--- src/rtl/mips_pkg.sv ---
// rtl/mips_pkg.sv - shared state, opcode and ALUOp definitions for the multicycle MIPS controller
package mips_pkg;

    typedef enum logic [3:0] {
        S_FETCH   = 4'd0,
        S_DECODE  = 4'd1,
        S_MEMADR  = 4'd2,
        S_MEMRD   = 4'd3,
        S_MEMWB   = 4'd4,
        S_MEMWR   = 4'd5,
        S_EXECUTE = 4'd6,
        S_ALUWB   = 4'd7,
        S_BRANCH  = 4'd8,
        S_ADDIEX  = 4'd9,
        S_ADDIWB  = 4'd10,
        S_JUMP    = 4'd11,
        S_HALT    = 4'd12
    } state_e;

    localparam logic [5:0] OP_RTYPE = 6'b000000;
    localparam logic [5:0] OP_LW    = 6'b100011;
    localparam logic [5:0] OP_SW    = 6'b101011;
    localparam logic [5:0] OP_BEQ   = 6'b000100;
    localparam logic [5:0] OP_ADDI  = 6'b001000;
    localparam logic [5:0] OP_J     = 6'b000010;

    localparam logic [1:0] ALUOP_ADD   = 2'b00;
    localparam logic [1:0] ALUOP_SUB   = 2'b01;
    localparam logic [1:0] ALUOP_FUNCT = 2'b10;

endpackage

--- src/rtl/mips_mc_outdec.sv ---
// rtl/mips_mc_outdec.sv - Moore state-to-control decode for the multicycle MIPS controller
module mips_mc_outdec
    import mips_pkg::*;
(
    input  logic [3:0] state_i,
    output logic       iord_o,
    output logic       irwrite_o,
    output logic       memwrite_o,
    output logic       regwrite_o,
    output logic       regdst_o,
    output logic       memtoreg_o,
    output logic       alusrca_o,
    output logic [1:0] alusrcb_o,
    output logic [1:0] pcsrc_o,
    output logic [1:0] aluop_o,
    output logic       instrdone_o,
    output logic       pcwrite_o,
    output logic       branch_o
);

    always_comb begin
        iord_o      = 1'b0;
        irwrite_o   = 1'b0;
        memwrite_o  = 1'b0;
        regwrite_o  = 1'b0;
        regdst_o    = 1'b0;
        memtoreg_o  = 1'b0;
        alusrca_o   = 1'b0;
        alusrcb_o   = 2'b00;
        pcsrc_o     = 2'b00;
        aluop_o     = ALUOP_ADD;
        instrdone_o = 1'b0;
        pcwrite_o   = 1'b0;
        branch_o    = 1'b0;
        case (state_e'(state_i))
            S_FETCH: begin
                irwrite_o = 1'b1;
                pcwrite_o = 1'b1;
                alusrcb_o = 2'b01;
            end
            // DECODE precomputes the branch target into ALUOut.
            S_DECODE:  alusrcb_o = 2'b11;
            S_MEMADR: begin
                alusrca_o = 1'b1;
                alusrcb_o = 2'b10;
            end
            S_MEMRD:   iord_o = 1'b1;
            S_MEMWB: begin
                memtoreg_o  = 1'b1;
                regwrite_o  = 1'b1;
                instrdone_o = 1'b1;
            end
            S_MEMWR: begin
                iord_o      = 1'b1;
                memwrite_o  = 1'b1;
                instrdone_o = 1'b1;
            end
            S_EXECUTE: begin
                alusrca_o = 1'b1;
                aluop_o   = ALUOP_FUNCT;
            end
            S_ALUWB: begin
                regdst_o    = 1'b1;
                regwrite_o  = 1'b1;
                instrdone_o = 1'b1;
            end
            S_BRANCH: begin
                alusrca_o   = 1'b1;
                aluop_o     = ALUOP_SUB;
                pcsrc_o     = 2'b01;
                branch_o    = 1'b1;
                instrdone_o = 1'b1;
            end
            S_ADDIEX: begin
                alusrca_o = 1'b1;
                alusrcb_o = 2'b10;
            end
            S_ADDIWB: begin
                regwrite_o  = 1'b1;
                instrdone_o = 1'b1;
            end
            S_JUMP: begin
                pcwrite_o   = 1'b1;
                pcsrc_o     = 2'b10;
                instrdone_o = 1'b1;
            end
            default: ;
        endcase
    end

endmodule

--- src/rtl/mips_mc_ctrl.sv ---
// rtl/mips_mc_ctrl.sv - multicycle MIPS control FSM: state register, next-state logic, reset gating
module mips_mc_ctrl
    import mips_pkg::*;
#(
    parameter bit HALT_ON_ILLEGAL = 1'b0
) (
    input  logic       clk,
    input  logic       reset,
    input  logic [5:0] Opcode,
    input  logic       Zero,
    output logic       PCEn,
    output logic       IorD,
    output logic       IRWrite,
    output logic       MemWrite,
    output logic       RegWrite,
    output logic       RegDst,
    output logic       MemtoReg,
    output logic       ALUSrcA,
    output logic [1:0] ALUSrcB,
    output logic [1:0] PCSrc,
    output logic [1:0] ALUOp,
    output logic       InstrDone,
    output logic [3:0] State
);

    state_e state_q, state_d;
    state_e dec_state;
    logic   irwrite_raw, memwrite_raw, regwrite_raw, instrdone_raw;
    logic   pcwrite, branch;

    always_ff @(posedge clk) begin
        if (reset) state_q <= S_FETCH;
        else       state_q <= state_d;
    end

    always_comb begin
        state_d = state_q;
        case (state_q)
            S_FETCH:  state_d = S_DECODE;
            S_DECODE: begin
                case (Opcode)
                    OP_LW, OP_SW: state_d = S_MEMADR;
                    OP_RTYPE:     state_d = S_EXECUTE;
                    OP_BEQ:       state_d = S_BRANCH;
                    OP_ADDI:      state_d = S_ADDIEX;
                    OP_J:         state_d = S_JUMP;
                    default:      state_d = HALT_ON_ILLEGAL ? S_HALT : S_FETCH;
                endcase
            end
            S_MEMADR:  state_d = (Opcode == OP_SW) ? S_MEMWR : S_MEMRD;
            S_MEMRD:   state_d = S_MEMWB;
            S_EXECUTE: state_d = S_ALUWB;
            S_ADDIEX:  state_d = S_ADDIWB;
            S_HALT:    state_d = S_HALT;
            default:   state_d = S_FETCH;
        endcase
    end

    // Under reset the non-write controls show their FETCH values even before state_q is known.
    assign dec_state = reset ? S_FETCH : state_q;

    mips_mc_outdec u_outdec (
        .state_i     (dec_state),
        .iord_o      (IorD),
        .irwrite_o   (irwrite_raw),
        .memwrite_o  (memwrite_raw),
        .regwrite_o  (regwrite_raw),
        .regdst_o    (RegDst),
        .memtoreg_o  (MemtoReg),
        .alusrca_o   (ALUSrcA),
        .alusrcb_o   (ALUSrcB),
        .pcsrc_o     (PCSrc),
        .aluop_o     (ALUOp),
        .instrdone_o (instrdone_raw),
        .pcwrite_o   (pcwrite),
        .branch_o    (branch)
    );

    assign IRWrite   = irwrite_raw   & ~reset;
    assign MemWrite  = memwrite_raw  & ~reset;
    assign RegWrite  = regwrite_raw  & ~reset;
    assign InstrDone = instrdone_raw & ~reset;
    assign PCEn      = (pcwrite | (branch & Zero)) & ~reset;
    assign State     = state_q;

endmodule

--- config.mk ---
export PLATFORM = asap7
export DESIGN_NAME = mips_mc_ctrl
export DESIGN_NICKNAME = d
export VERILOG_FILES = /design/src/rtl/mips_pkg.sv /design/src/rtl/mips_mc_outdec.sv /design/src/rtl/mips_mc_ctrl.sv
export SDC_FILE = /design/constraint.sdc
export NUM_CORES = 1
export LEC_CHECK = 0
export ABC_AREA = 1
export BUFFER_PORTS_ARGS = -buffer_cell BUFx2_ASAP7_75t_R
export CORE_UTILIZATION = 54
export CORNER = TC
export CTS_CLUSTER_SIZE = 8
export DETAILED_ROUTE_END_ITERATION = 8
export GPL_TIMING_DRIVEN = 1
export MAX_ROUTING_LAYER = M5
export PLACE_DENSITY = 0.84
export SLEW_MARGIN = 10
export SYNTH_ARGS = -nofsm -noshare
export SYNTH_HDL_FRONTEND = slang
export SYNTH_SLANG_ARGS = --single-unit
--- constraint.sdc ---
# times in ps, capacitances in fF
create_clock -name clk -period 490 [get_ports clk]
set_clock_uncertainty 20 [all_clocks]
set_input_delay 73.5 -clock clk [delete_from_list [all_inputs] [get_ports clk]]
set_output_delay 73.5 -clock clk [all_outputs]
set_load 5 [all_outputs]
==> results.cfg, run 1 <==
[run_status]
status = finished clean

[clocking]
htree_levels = 1
clkTransAtPathRegs_ps = 9
clk_latency_ps = 34
cts_hold_buffers = 0
postCtsSetupRepairBufs = 0
cts_tree = done
clock-sinks = 4
max-clock-path-buffers = 2
cts_buffers = 3
ctsRootBufferMaster = BUFx2
cts_resized = 0

[drt]
initialDrtViolationCount = 9
route.vias.total = 803
wl_um = 174
drc = 0
vias_per_cell = 5.46
wl_per_cell_um = 1.18
ant_nets = 0
dr.pass1.iters = 3

[logic_synthesis]
synthDistinctLibCells = 24
yosys_most_used_dff = DFFHQNx1
synth_seq_cells = 4
async_reset_ff_frac = 0
synthCells = 92
synth_nets = 101
synth.avg_cell_area_sq_um = 0.107
yosysWarnings = 1
syn_area_sq_um = 9.86
synth_seq_area_share = 0.118

[worst_setup_path]
path_max_fanout = 6
endpoint_kind = primary output
r2r_start = State[1]
cp_cell_sequence = AND2x2, AND3x1, NOR2x1, OAI21x1, BUFx2
rr_endpoint = State[2]
critPathLaunch = State[1]
cpMaxStageDelayCell = DFFHQNx1
start_kind = flop
r2r_slack_ps = 255
cpPeakStageDelay_ps = 83
r2r_cells = 6
path_class = reg -> out
worst_ep_arrival_time_ps = 262
worstPathRequired_ps = 397

[sta]
hold_viol_final = 0
max_slew_margin = 0.748
tightest_slew_ps = 80.8
setup_tns_ps = 0
rsz0062_at_grt = no
fin_crit_ps = 355
setup_violations = 0
slew_violations = 0
max_freq_mhz = 2810
fin_crit_sh = 0.725

[global_route]
grt_usage = 0.0758
grt_pass1_vias = 768
grt-ovfl-total = 0
grt_max_degree = 12
m4_usage = 0.00825
grt.busiest_layer = M2
m2_usage = 0.143
grtUsagem3 = 0.108
grt_first_pass_wirelength_um = 311

[power]
p_clk_frac = 0.291
internal_power_w = 0.0000206
netSwitchingPower_w = 0.0000132
swShare = 0.391
p_leak_nw = 11.8
total_power_w = 0.0000339
p_comb_frac = 0.387
seqPwrFrac = 0.322
vdd_ir_drop_max_mv = 0.701
power.density_nw_per_um2 = 2740

[min_path]
hp-class = in -> reg
hold_start = Opcode[0]
holdPathStages = 4
min_to = State[1]

[flow_run]
cap_violations = 0

[placed_design]
port_buffers = 27
dpl.hpwl_um = 160
place.gp.congestion = 0.488

[floorplanning]
die_h_um = 6.27
design.core.area_sq_um = 17.1
ios = 28
dieWidth_um = 6.27
rows = 15
initial_core_util = 0.578
die-area_sq_um = 39.3

[layout]
drive_above_1_share = 0.444
n_antenna_cell = 0
largest_register_ffs = 4
regArea_sq_um = 1.17
area_delta_synth_final_pct = 25.4
nFillCells = 106
multi_input_area_sq_um = 7.28
nets = 128
## critical path: cells and delay by family, from the launching register on
family / cells / cell delay [ps]
AO/OA/AOI/OAI: 1 / 9
buffers and inverters: 1 / 30
flip-flops: 1 / 83
AND/OR/NAND/NOR: 3 / 104
## final cells by class
| type | count | area share |
|---|---|---|
| clock buffer | 3 | 0.0177 |
| inverter | 15 | 0.0696 |
| multi-input combinational | 68 | 0.588 |
| sequential | 4 | 0.0943 |
| tap | 30 | 0.0708 |
| timing repair buffer | 27 | 0.159 |
## layout by cell type, fill, tap and decap left out, drive strengths merged
| master | instances |
|---|---|
| DFFHQN | 4 |
| OA211 | 1 |
| AOI21 | 9 |
| NOR2 | 19 |
| AND2 | 3 |
| AND3 | 11 |
| AO21 | 2 |
| OAI21 | 4 |
| OR3 | 1 |
| NAND3 | 3 |
| BUF | 30 |
| NAND2 | 12 |
| INV | 15 |
| NOR3 | 1 |
| AO32 | 2 |
## layer usage
| layer | wire length (um) | vias up |
|---|---|---|
| M7 | 0 | - |
| M6 | 0 | 0 |
| M5 | 8 | 0 |
| M4 | 5 | 15 |
| M3 | 80 | 36 |
| M2 | 80 | 407 |
| M1 | - | 345 |
## synthesized netlist by cell type (2+ instances only)
cell	instances	area, sq um
AND2x2	3	0.262
AND3x1	8	0.700
AND3x2	3	0.306
AO21x1	2	0.175
AO32x1	2	0.233
AOI21x1	9	1.05
BUFx2	2	0.146
BUFx6f	2	0.292
DFFHQNx1	4	1.17
INVx1	9	0.394
INVx2	2	0.117
INVx4	2	0.175
NAND2x1	8	0.700
NAND2x2	4	0.583
NAND3x1	3	0.481
NOR2x1	14	1.22
NOR2x2	5	0.729
OAI21x1	4	0.467
## how the worst max path moves through the flow
| stage | endpoint | cells after the start |
|---|---|---|
| 4_1_cts | ALUSrcB[1] | 5 |
| 5_1_grt | ALUSrcA | 5 |
| 2_1_floorplan | PCEn | 6 |
| 6_report | ALUSrcA | 5 |
| 3_5_place_dp | ALUSrcA | 6 |
| 3_3_place_gp | ALUSrcA | 6 |
## logic make-up after synthesis
family | synth area share
flip-flops | 0.118
buffers and inverters | 0.143
AND/OR/NAND/NOR | 0.531
AO/OA/AOI/OAI | 0.207
## power by group through the flow
| stage | clock network [W] | logic [W] | registers (W) |
|---|---|---|---|
| 2_1_floorplan | 0 | 0.0000105 | 0.0000111 |
| 3_3_place_gp | 0 | 0.0000130 | 0.0000111 |
| 3_5_place_dp | 0 | 0.0000132 | 0.0000111 |
| 4_1_cts | 0.00000993 | 0.0000132 | 0.0000109 |
| 5_1_grt | 0.0000103 | 0.0000137 | 0.0000109 |
| 6_report | 0.00000985 | 0.0000131 | 0.0000109 |
## per-stage QoR
stage,instance area [sq um],hold slack (ps),setup WS (ps),utilization,cells
after CTS,12.4,65.0,135,0.725,147
after global placement,12.1,98.0,170,0.712,144
after floorplan,9.86,86.0,186,-,92
after global routing,12.4,66.7,125,0.725,147
final,12.4,64.9,135,0.725,147
after detailed placement,12.1,99.2,166,0.712,144
Note: power is estimated with default switching activity, not from simulation.
==> run 2, diff against run 1 <==
CORE_UTILIZATION = 45   (was 54)
PLACE_DENSITY = 0.75   (was 0.84)
clock period = 320 ps   (was 490 ps; I/O delays follow)
==> run 2 against run 1 <==
Worst hold slack worse by 25 ps. Final area up 4.5%. Cell count is 4.8% higher. Combinational power increased by 68%. Utilization is 12 points lower. Critical path depth up 1. Register-to-register slack got worse by 170 ps. Total power grew 58%. Non-clock buffer count increased by 3. Largest cell class unchanged. Via count rose by 3.2%. First-iteration DRC count down 22%.
==> results.cfg, run 2 (synthesized netlist as in run 1, its figures left out) <==
[floorplanning]
die_h_um = 6.68
die-area_sq_um = 44.6
dieWidth_um = 6.68
design.core.area_sq_um = 21.3
rows = 17
ios = 28
initial_core_util = 0.462

[layout]
layout_commonest_cell = BUFx2
area_delta_synth_final_pct = 31.1
drive_above_1_share = 0.492
finalInstanceArea_sq_um = 12.9
n_antenna_cell = 0
nets = 131
largest_register_ffs = 4
nFillCells = 139
final_cell_mix = BUFx2 (30), NOR2x1 (14), INVx1 (9), AOI21x1 (9)

[worst_setup_path]
cp_cell_sequence = BUFx3, NOR2x1, AND3x2, AOI21x1, AOI21x1, BUFx2
worst_ep_arrival_time_ps = 242
r2r_slack_ps = 80
start_kind = flop
cpMaxStageDelayCell = DFFHQNx2
r2r_start = State[3]
crit_top_cell = AOI21x1
path_max_fanout = 4
r2r_cells = 5
endpoint_kind = primary output
rr_endpoint = State[2]
cpPeakStageDelay_ps = 71
worstPathRequired_ps = 252
path_class = reg -> out

[drt]
wl_m2_um = 62
initialDrtViolationCount = 7
wl_m3_um = 94
drc = 0
wl_per_cell_um = 1.19
wl_um = 184
ant_nets = 0
route.vias.total = 829
dr.pass1.iters = 2
vias_per_cell = 5.38
m4WireLength_um = 17

[global_route]
grt_max_degree = 12
grt_first_pass_wirelength_um = 316
grt_pass1_vias = 825
grt-ovfl-total = 0
grt_usage = 0.0704

[min_path]
min_to = State[1]
hp-class = in -> reg
hold_start = Opcode[0]
holdPathStages = 4

[sta]
fin_crit_ps = 310
setup_violations = 0
fin_crit_sh = 0.968
rsz0062_at_grt = no
max_freq_mhz = 3230
hold_viol_final = 0
slew_violations = 0
max_slew_margin = 0.839
tightest_slew_ps = 51.6
setup_tns_ps = 0

[power]
swShare = 0.381
internal_power_w = 0.0000331
netSwitchingPower_w = 0.0000204
p_comb_frac = 0.411
vdd_ir_drop_max_mv = 1.37
power.density_nw_per_um2 = 4150
p_leak_nw = 12.7
p_clk_frac = 0.277
seqPwrFrac = 0.313
total_power_w = 0.0000536

[placed_design]
place_area_sq_um = 12.3
place.gp.congestion = 0.505
port_buffers = 27
dpl.hpwl_um = 162

[clocking]
clk_latency_ps = 34
clock-sinks = 4
htree_levels = 1
cts_buffers = 3
ctsRootBufferMaster = BUFx2
cts_hold_buffers = 0
clkTransAtPathRegs_ps = 10
max-clock-path-buffers = 2
cts_tree = done

[run_status]
status = finished clean

[flow_run]
cap_violations = 0
run 2: timing repair:
action | in CTS | in global routing
pin swaps | 0 | 0
setup buffers | 0 | 2
endpoints found under the setup margin | 2 | 3
gates resized for setup | 1 | 4
run 2: how the worst max path moves through the flow:
stage | startpoint | end | slack (ps)
2_1_floorplan | State[2] | PCEn | 42
3_3_place_gp | State[1] | ALUSrcA | 37
3_5_place_dp | State[1] | ALUSrcA | 33
4_1_cts | State[2] | ALUSrcA | 4
5_1_grt | State[3] | ALUSrcA | 0.3
6_report | State[0] | PCEn | 10
run 2: final cells by class:
| cell class | instances | area [sq um] | area share |
|---|---|---|---|
| Multi-Input combinational cell | 68 | 7.33 | 0.568 |
| Timing Repair Buffer | 30 | 2.29 | 0.177 |
| Sequential cell | 4 | 1.22 | 0.0948 |
| Tap cell | 34 | 0.991 | 0.0767 |
| Inverter | 15 | 0.860 | 0.0666 |
| Clock buffer | 3 | 0.219 | 0.0169 |
run 2: routing by layer:
layer | GRT usage | share of wire
M6 | - | 0
M5 | 0.0189 | 0.054
M4 | 0.0262 | 0.092
M7 | - | 0
M2 | 0.101 | 0.34
M3 | 0.116 | 0.51
run 2: stage by stage:
stage	setup WS [ps]	cells	hold WS (ps)	utilization
2_1_floorplan	41.9	92	60.5	-
3_3_place_gp	36.5	149	76.1	0.579
3_5_place_dp	32.6	149	75.9	0.579
4_1_cts	3.96	152	39.9	0.590
5_1_grt	0.263	154	41.9	0.606
6_report	10.3	154	40.3	0.606
run 2: power by group through the flow:
| stage | logic (W) | clock network [W] | registers, W |
|---|---|---|---|
| finish | 0.0000220 | 0.0000148 | 0.0000167 |
| global route | 0.0000229 | 0.0000162 | 0.0000167 |
| global placement | 0.0000201 | 0 | 0.0000170 |
| detailed placement | 0.0000203 | 0 | 0.0000170 |
| CTS | 0.0000203 | 0.0000151 | 0.0000167 |
| floorplan | 0.0000161 | 0 | 0.0000169 |
run 2: critical path, delay by kind of cell, from the launching register on:
kind,cells,cell delay [ps]
flip-flops,1,71
AND/OR/NAND/NOR,2,56
buffers and inverters,2,57
AO/OA/AOI/OAI,2,23
==> run 3, diff against run 2 <==
ABC_AREA = unset   (was 1)
CORE_UTILIZATION = 44   (was 45)
PLACE_DENSITY = 0.74   (was 0.75)
SKIP_LAST_GASP = 1   (was unset)
==> run 3 against run 2 <==
Critical endpoint is now RegWrite. Worst setup slack got worse by 1.1 ps. Final area fell by 7.2%. Synthesized cell count fell by 12%. Combinational power fell by 10%. Critical path depth fell by 1. Largest cell class unchanged. Wire length rose by 10%. Maximum frequency fell by 0.36%. Sequential power fell by 4%. Total power fell by 4.7%.
==> results.cfg, run 3 <==
[logic_synthesis]
yosys_most_used_dff = DFFHQNx1
synth_nets = 90
synth_common_cells = AND3x1 (10), AO21x1 (6), INVx1 (6), OA21x2 (6), AND4x1 (5)
netlist.area_leader.share = 0.127
synth_area_leaders = DFFHQNx1 (13%), AND3x1 (9.5%), OA21x2 (6.7%)
yosysWarnings = 1
synth_seq_cells = 4
syn_area_sq_um = 9.17
yosysMostFrequentCell = AND3x1
synthDistinctLibCells = 30
synth.avg_cell_area_sq_um = 0.113
synthCells = 81
synth_top_area_cell = DFFHQNx1
synth_seq_area_share = 0.127
async_reset_ff_frac = 0

[global_route]
grt-ovfl-total = 0
grt_pass1_vias = 816
grt_max_degree = 12
grt_first_pass_wirelength_um = 337
grt_usage = 0.0803

[sta]
max_freq_mhz = 3220
rsz0062_at_grt = no
slew_violations = 0
setup_violations = 0
fin_crit_ps = 311
hold_viol_final = 0
max_slew_margin = 0.733
setup_tns_ps = 0
fin_crit_sh = 0.971
tightest_slew_ps = 85.3

[clocking]
cts_buffers = 3
postCtsSetupRepairBufs = 0
max-clock-path-buffers = 2
ctsRootBufferMaster = BUFx2
clock-sinks = 4
cts_tree = done
htree_levels = 1
cts_resized = 0
clk_latency_ps = 35
clkTransAtPathRegs_ps = 10
cts_hold_buffers = 0

[drt]
wl_per_cell_um = 1.46
ant_nets = 0
route.vias.total = 825
wl_um = 203
drc = 0
dr.pass1.iters = 2
initialDrtViolationCount = 20
vias_per_cell = 5.94

[power]
p_comb_frac = 0.386
netSwitchingPower_w = 0.0000179
p_clk_frac = 0.299
swShare = 0.350
vdd_ir_drop_max_mv = 1.22
internal_power_w = 0.0000332
total_power_w = 0.0000511
power.density_nw_per_um2 = 4260
p_leak_nw = 12.3
seqPwrFrac = 0.315

[worst_setup_path]
endpoint_kind = primary output
worst_ep_arrival_time_ps = 243
start_kind = flop
worstPathRequired_ps = 252
path_class = reg -> out
path_max_fanout = 8

[layout]
nets = 118
area_delta_synth_final_pct = 30.7
finalInstanceArea_sq_um = 12.0
final_util = 0.612
layout_commonest_cell = BUFx2
largest_register_ffs = 4
final_cell_mix = BUFx2 (30), AND3x1 (10), INVx1 (6), AO21x1 (6), OA21x2 (6)
n_antenna_cell = 0
drive_above_1_share = 0.579

[floorplanning]
rows = 16
design.core.area_sq_um = 19.6
initial_core_util = 0.468
ios = 28
dieWidth_um = 6.57
die-area_sq_um = 43.1
die_h_um = 6.57

[placed_design]
port_buffers = 27
place_area_sq_um = 11.7
place.gp.congestion = 0.562
dpl.hpwl_um = 169

[run_status]
status = finished clean

[min_path]
hp-class = in -> reg

[flow_run]
cap_violations = 0
==> run 3: cell count changes in the layout (fill, tap and decap cells not counted), sizes merged, moves of 3 or more <==
cell	change
NAND3	-3
AO21	+5
AND4	+5
OAI21	-4
OA211	+3
NAND2	-8
AOI21	-7
NOR2	-15
INV	-5
OA21	+6
==> run 3: per-stage QoR <==
step / hold slack [ps] / worst slack, ps / instances
floorplan: 61.8 / 60.1 / 81
global placement: 84.0 / 42.2 / 136
detailed placement: 84.9 / 39.8 / 136
CTS: 49.5 / 1.66 / 139
global route: 50.1 / 3.44 / 139
finish: 48.1 / 9.24 / 139
==> run 3: logic make-up (layout without fill, tap and decap cells) <==
kind of cell           after synthesis  count (layout)  share of synthesized area
AND/OR/NAND/NOR                     34              34                      0.404
flip-flops                           4               4                      0.127
XOR/XNOR                             3               3                     0.0525
buffers and inverters               18              44                      0.140
AO/OA/AOI/OAI                       22              22                      0.277
==> run 3: worst max-delay path: stages (launching register included) <==
cell and delay, ps:
DFFHQNx2 76, INVx2 30, AND3x1 35, AO21x1 19
AO21x2 20, BUFx2 26
==> run 3: path summary, 6_finish.rpt <==
| kind | slack [ps] | start | end | cells past startpoint |
|---|---|---|---|---|
| max | 9 | State[1] | RegWrite | 5 |
| min | 48 | reset | State[1] | 3 |
| max reg2reg | 76 | State[2] | State[3] | 5 |
| min reg2reg | 85 | State[1] | State[3] | 2 |
==> run 3: power by group through the flow <==
stage / Sequential [W] / Combinational [W] / Clock (W)
after detailed placement: 0.0000164 / 0.0000198 / 0
after floorplan: 0.0000163 / 0.0000146 / 0
after global routing: 0.0000161 / 0.0000206 / 0.0000164
after CTS: 0.0000161 / 0.0000198 / 0.0000152
after global placement: 0.0000163 / 0.0000196 / 0
final: 0.0000161 / 0.0000197 / 0.0000153
==> run 3: final cells by class <==
class	count	area, sq um
Fill cell	138	7.61
Multi-Input combinational cell	59	6.72
Timing Repair Buffer	31	2.38
Sequential cell	4	1.20
Tap cell	32	0.933
Inverter	10	0.539
Clock buffer	3	0.219
==> run 3: per-layer routing <==
| layer | vias to the layer above | GRT usage | wire (um) |
|---|---|---|---|
| M7 | - | - | 0 |
| M6 | 0 | - | 0 |
| M5 | 0 | 0.0335 | 13 |
| M4 | 20 | 0.0139 | 15 |
| M3 | 50 | 0.126 | 101 |
| M2 | 418 | 0.127 | 72 |
| M1 | 337 | - | - |
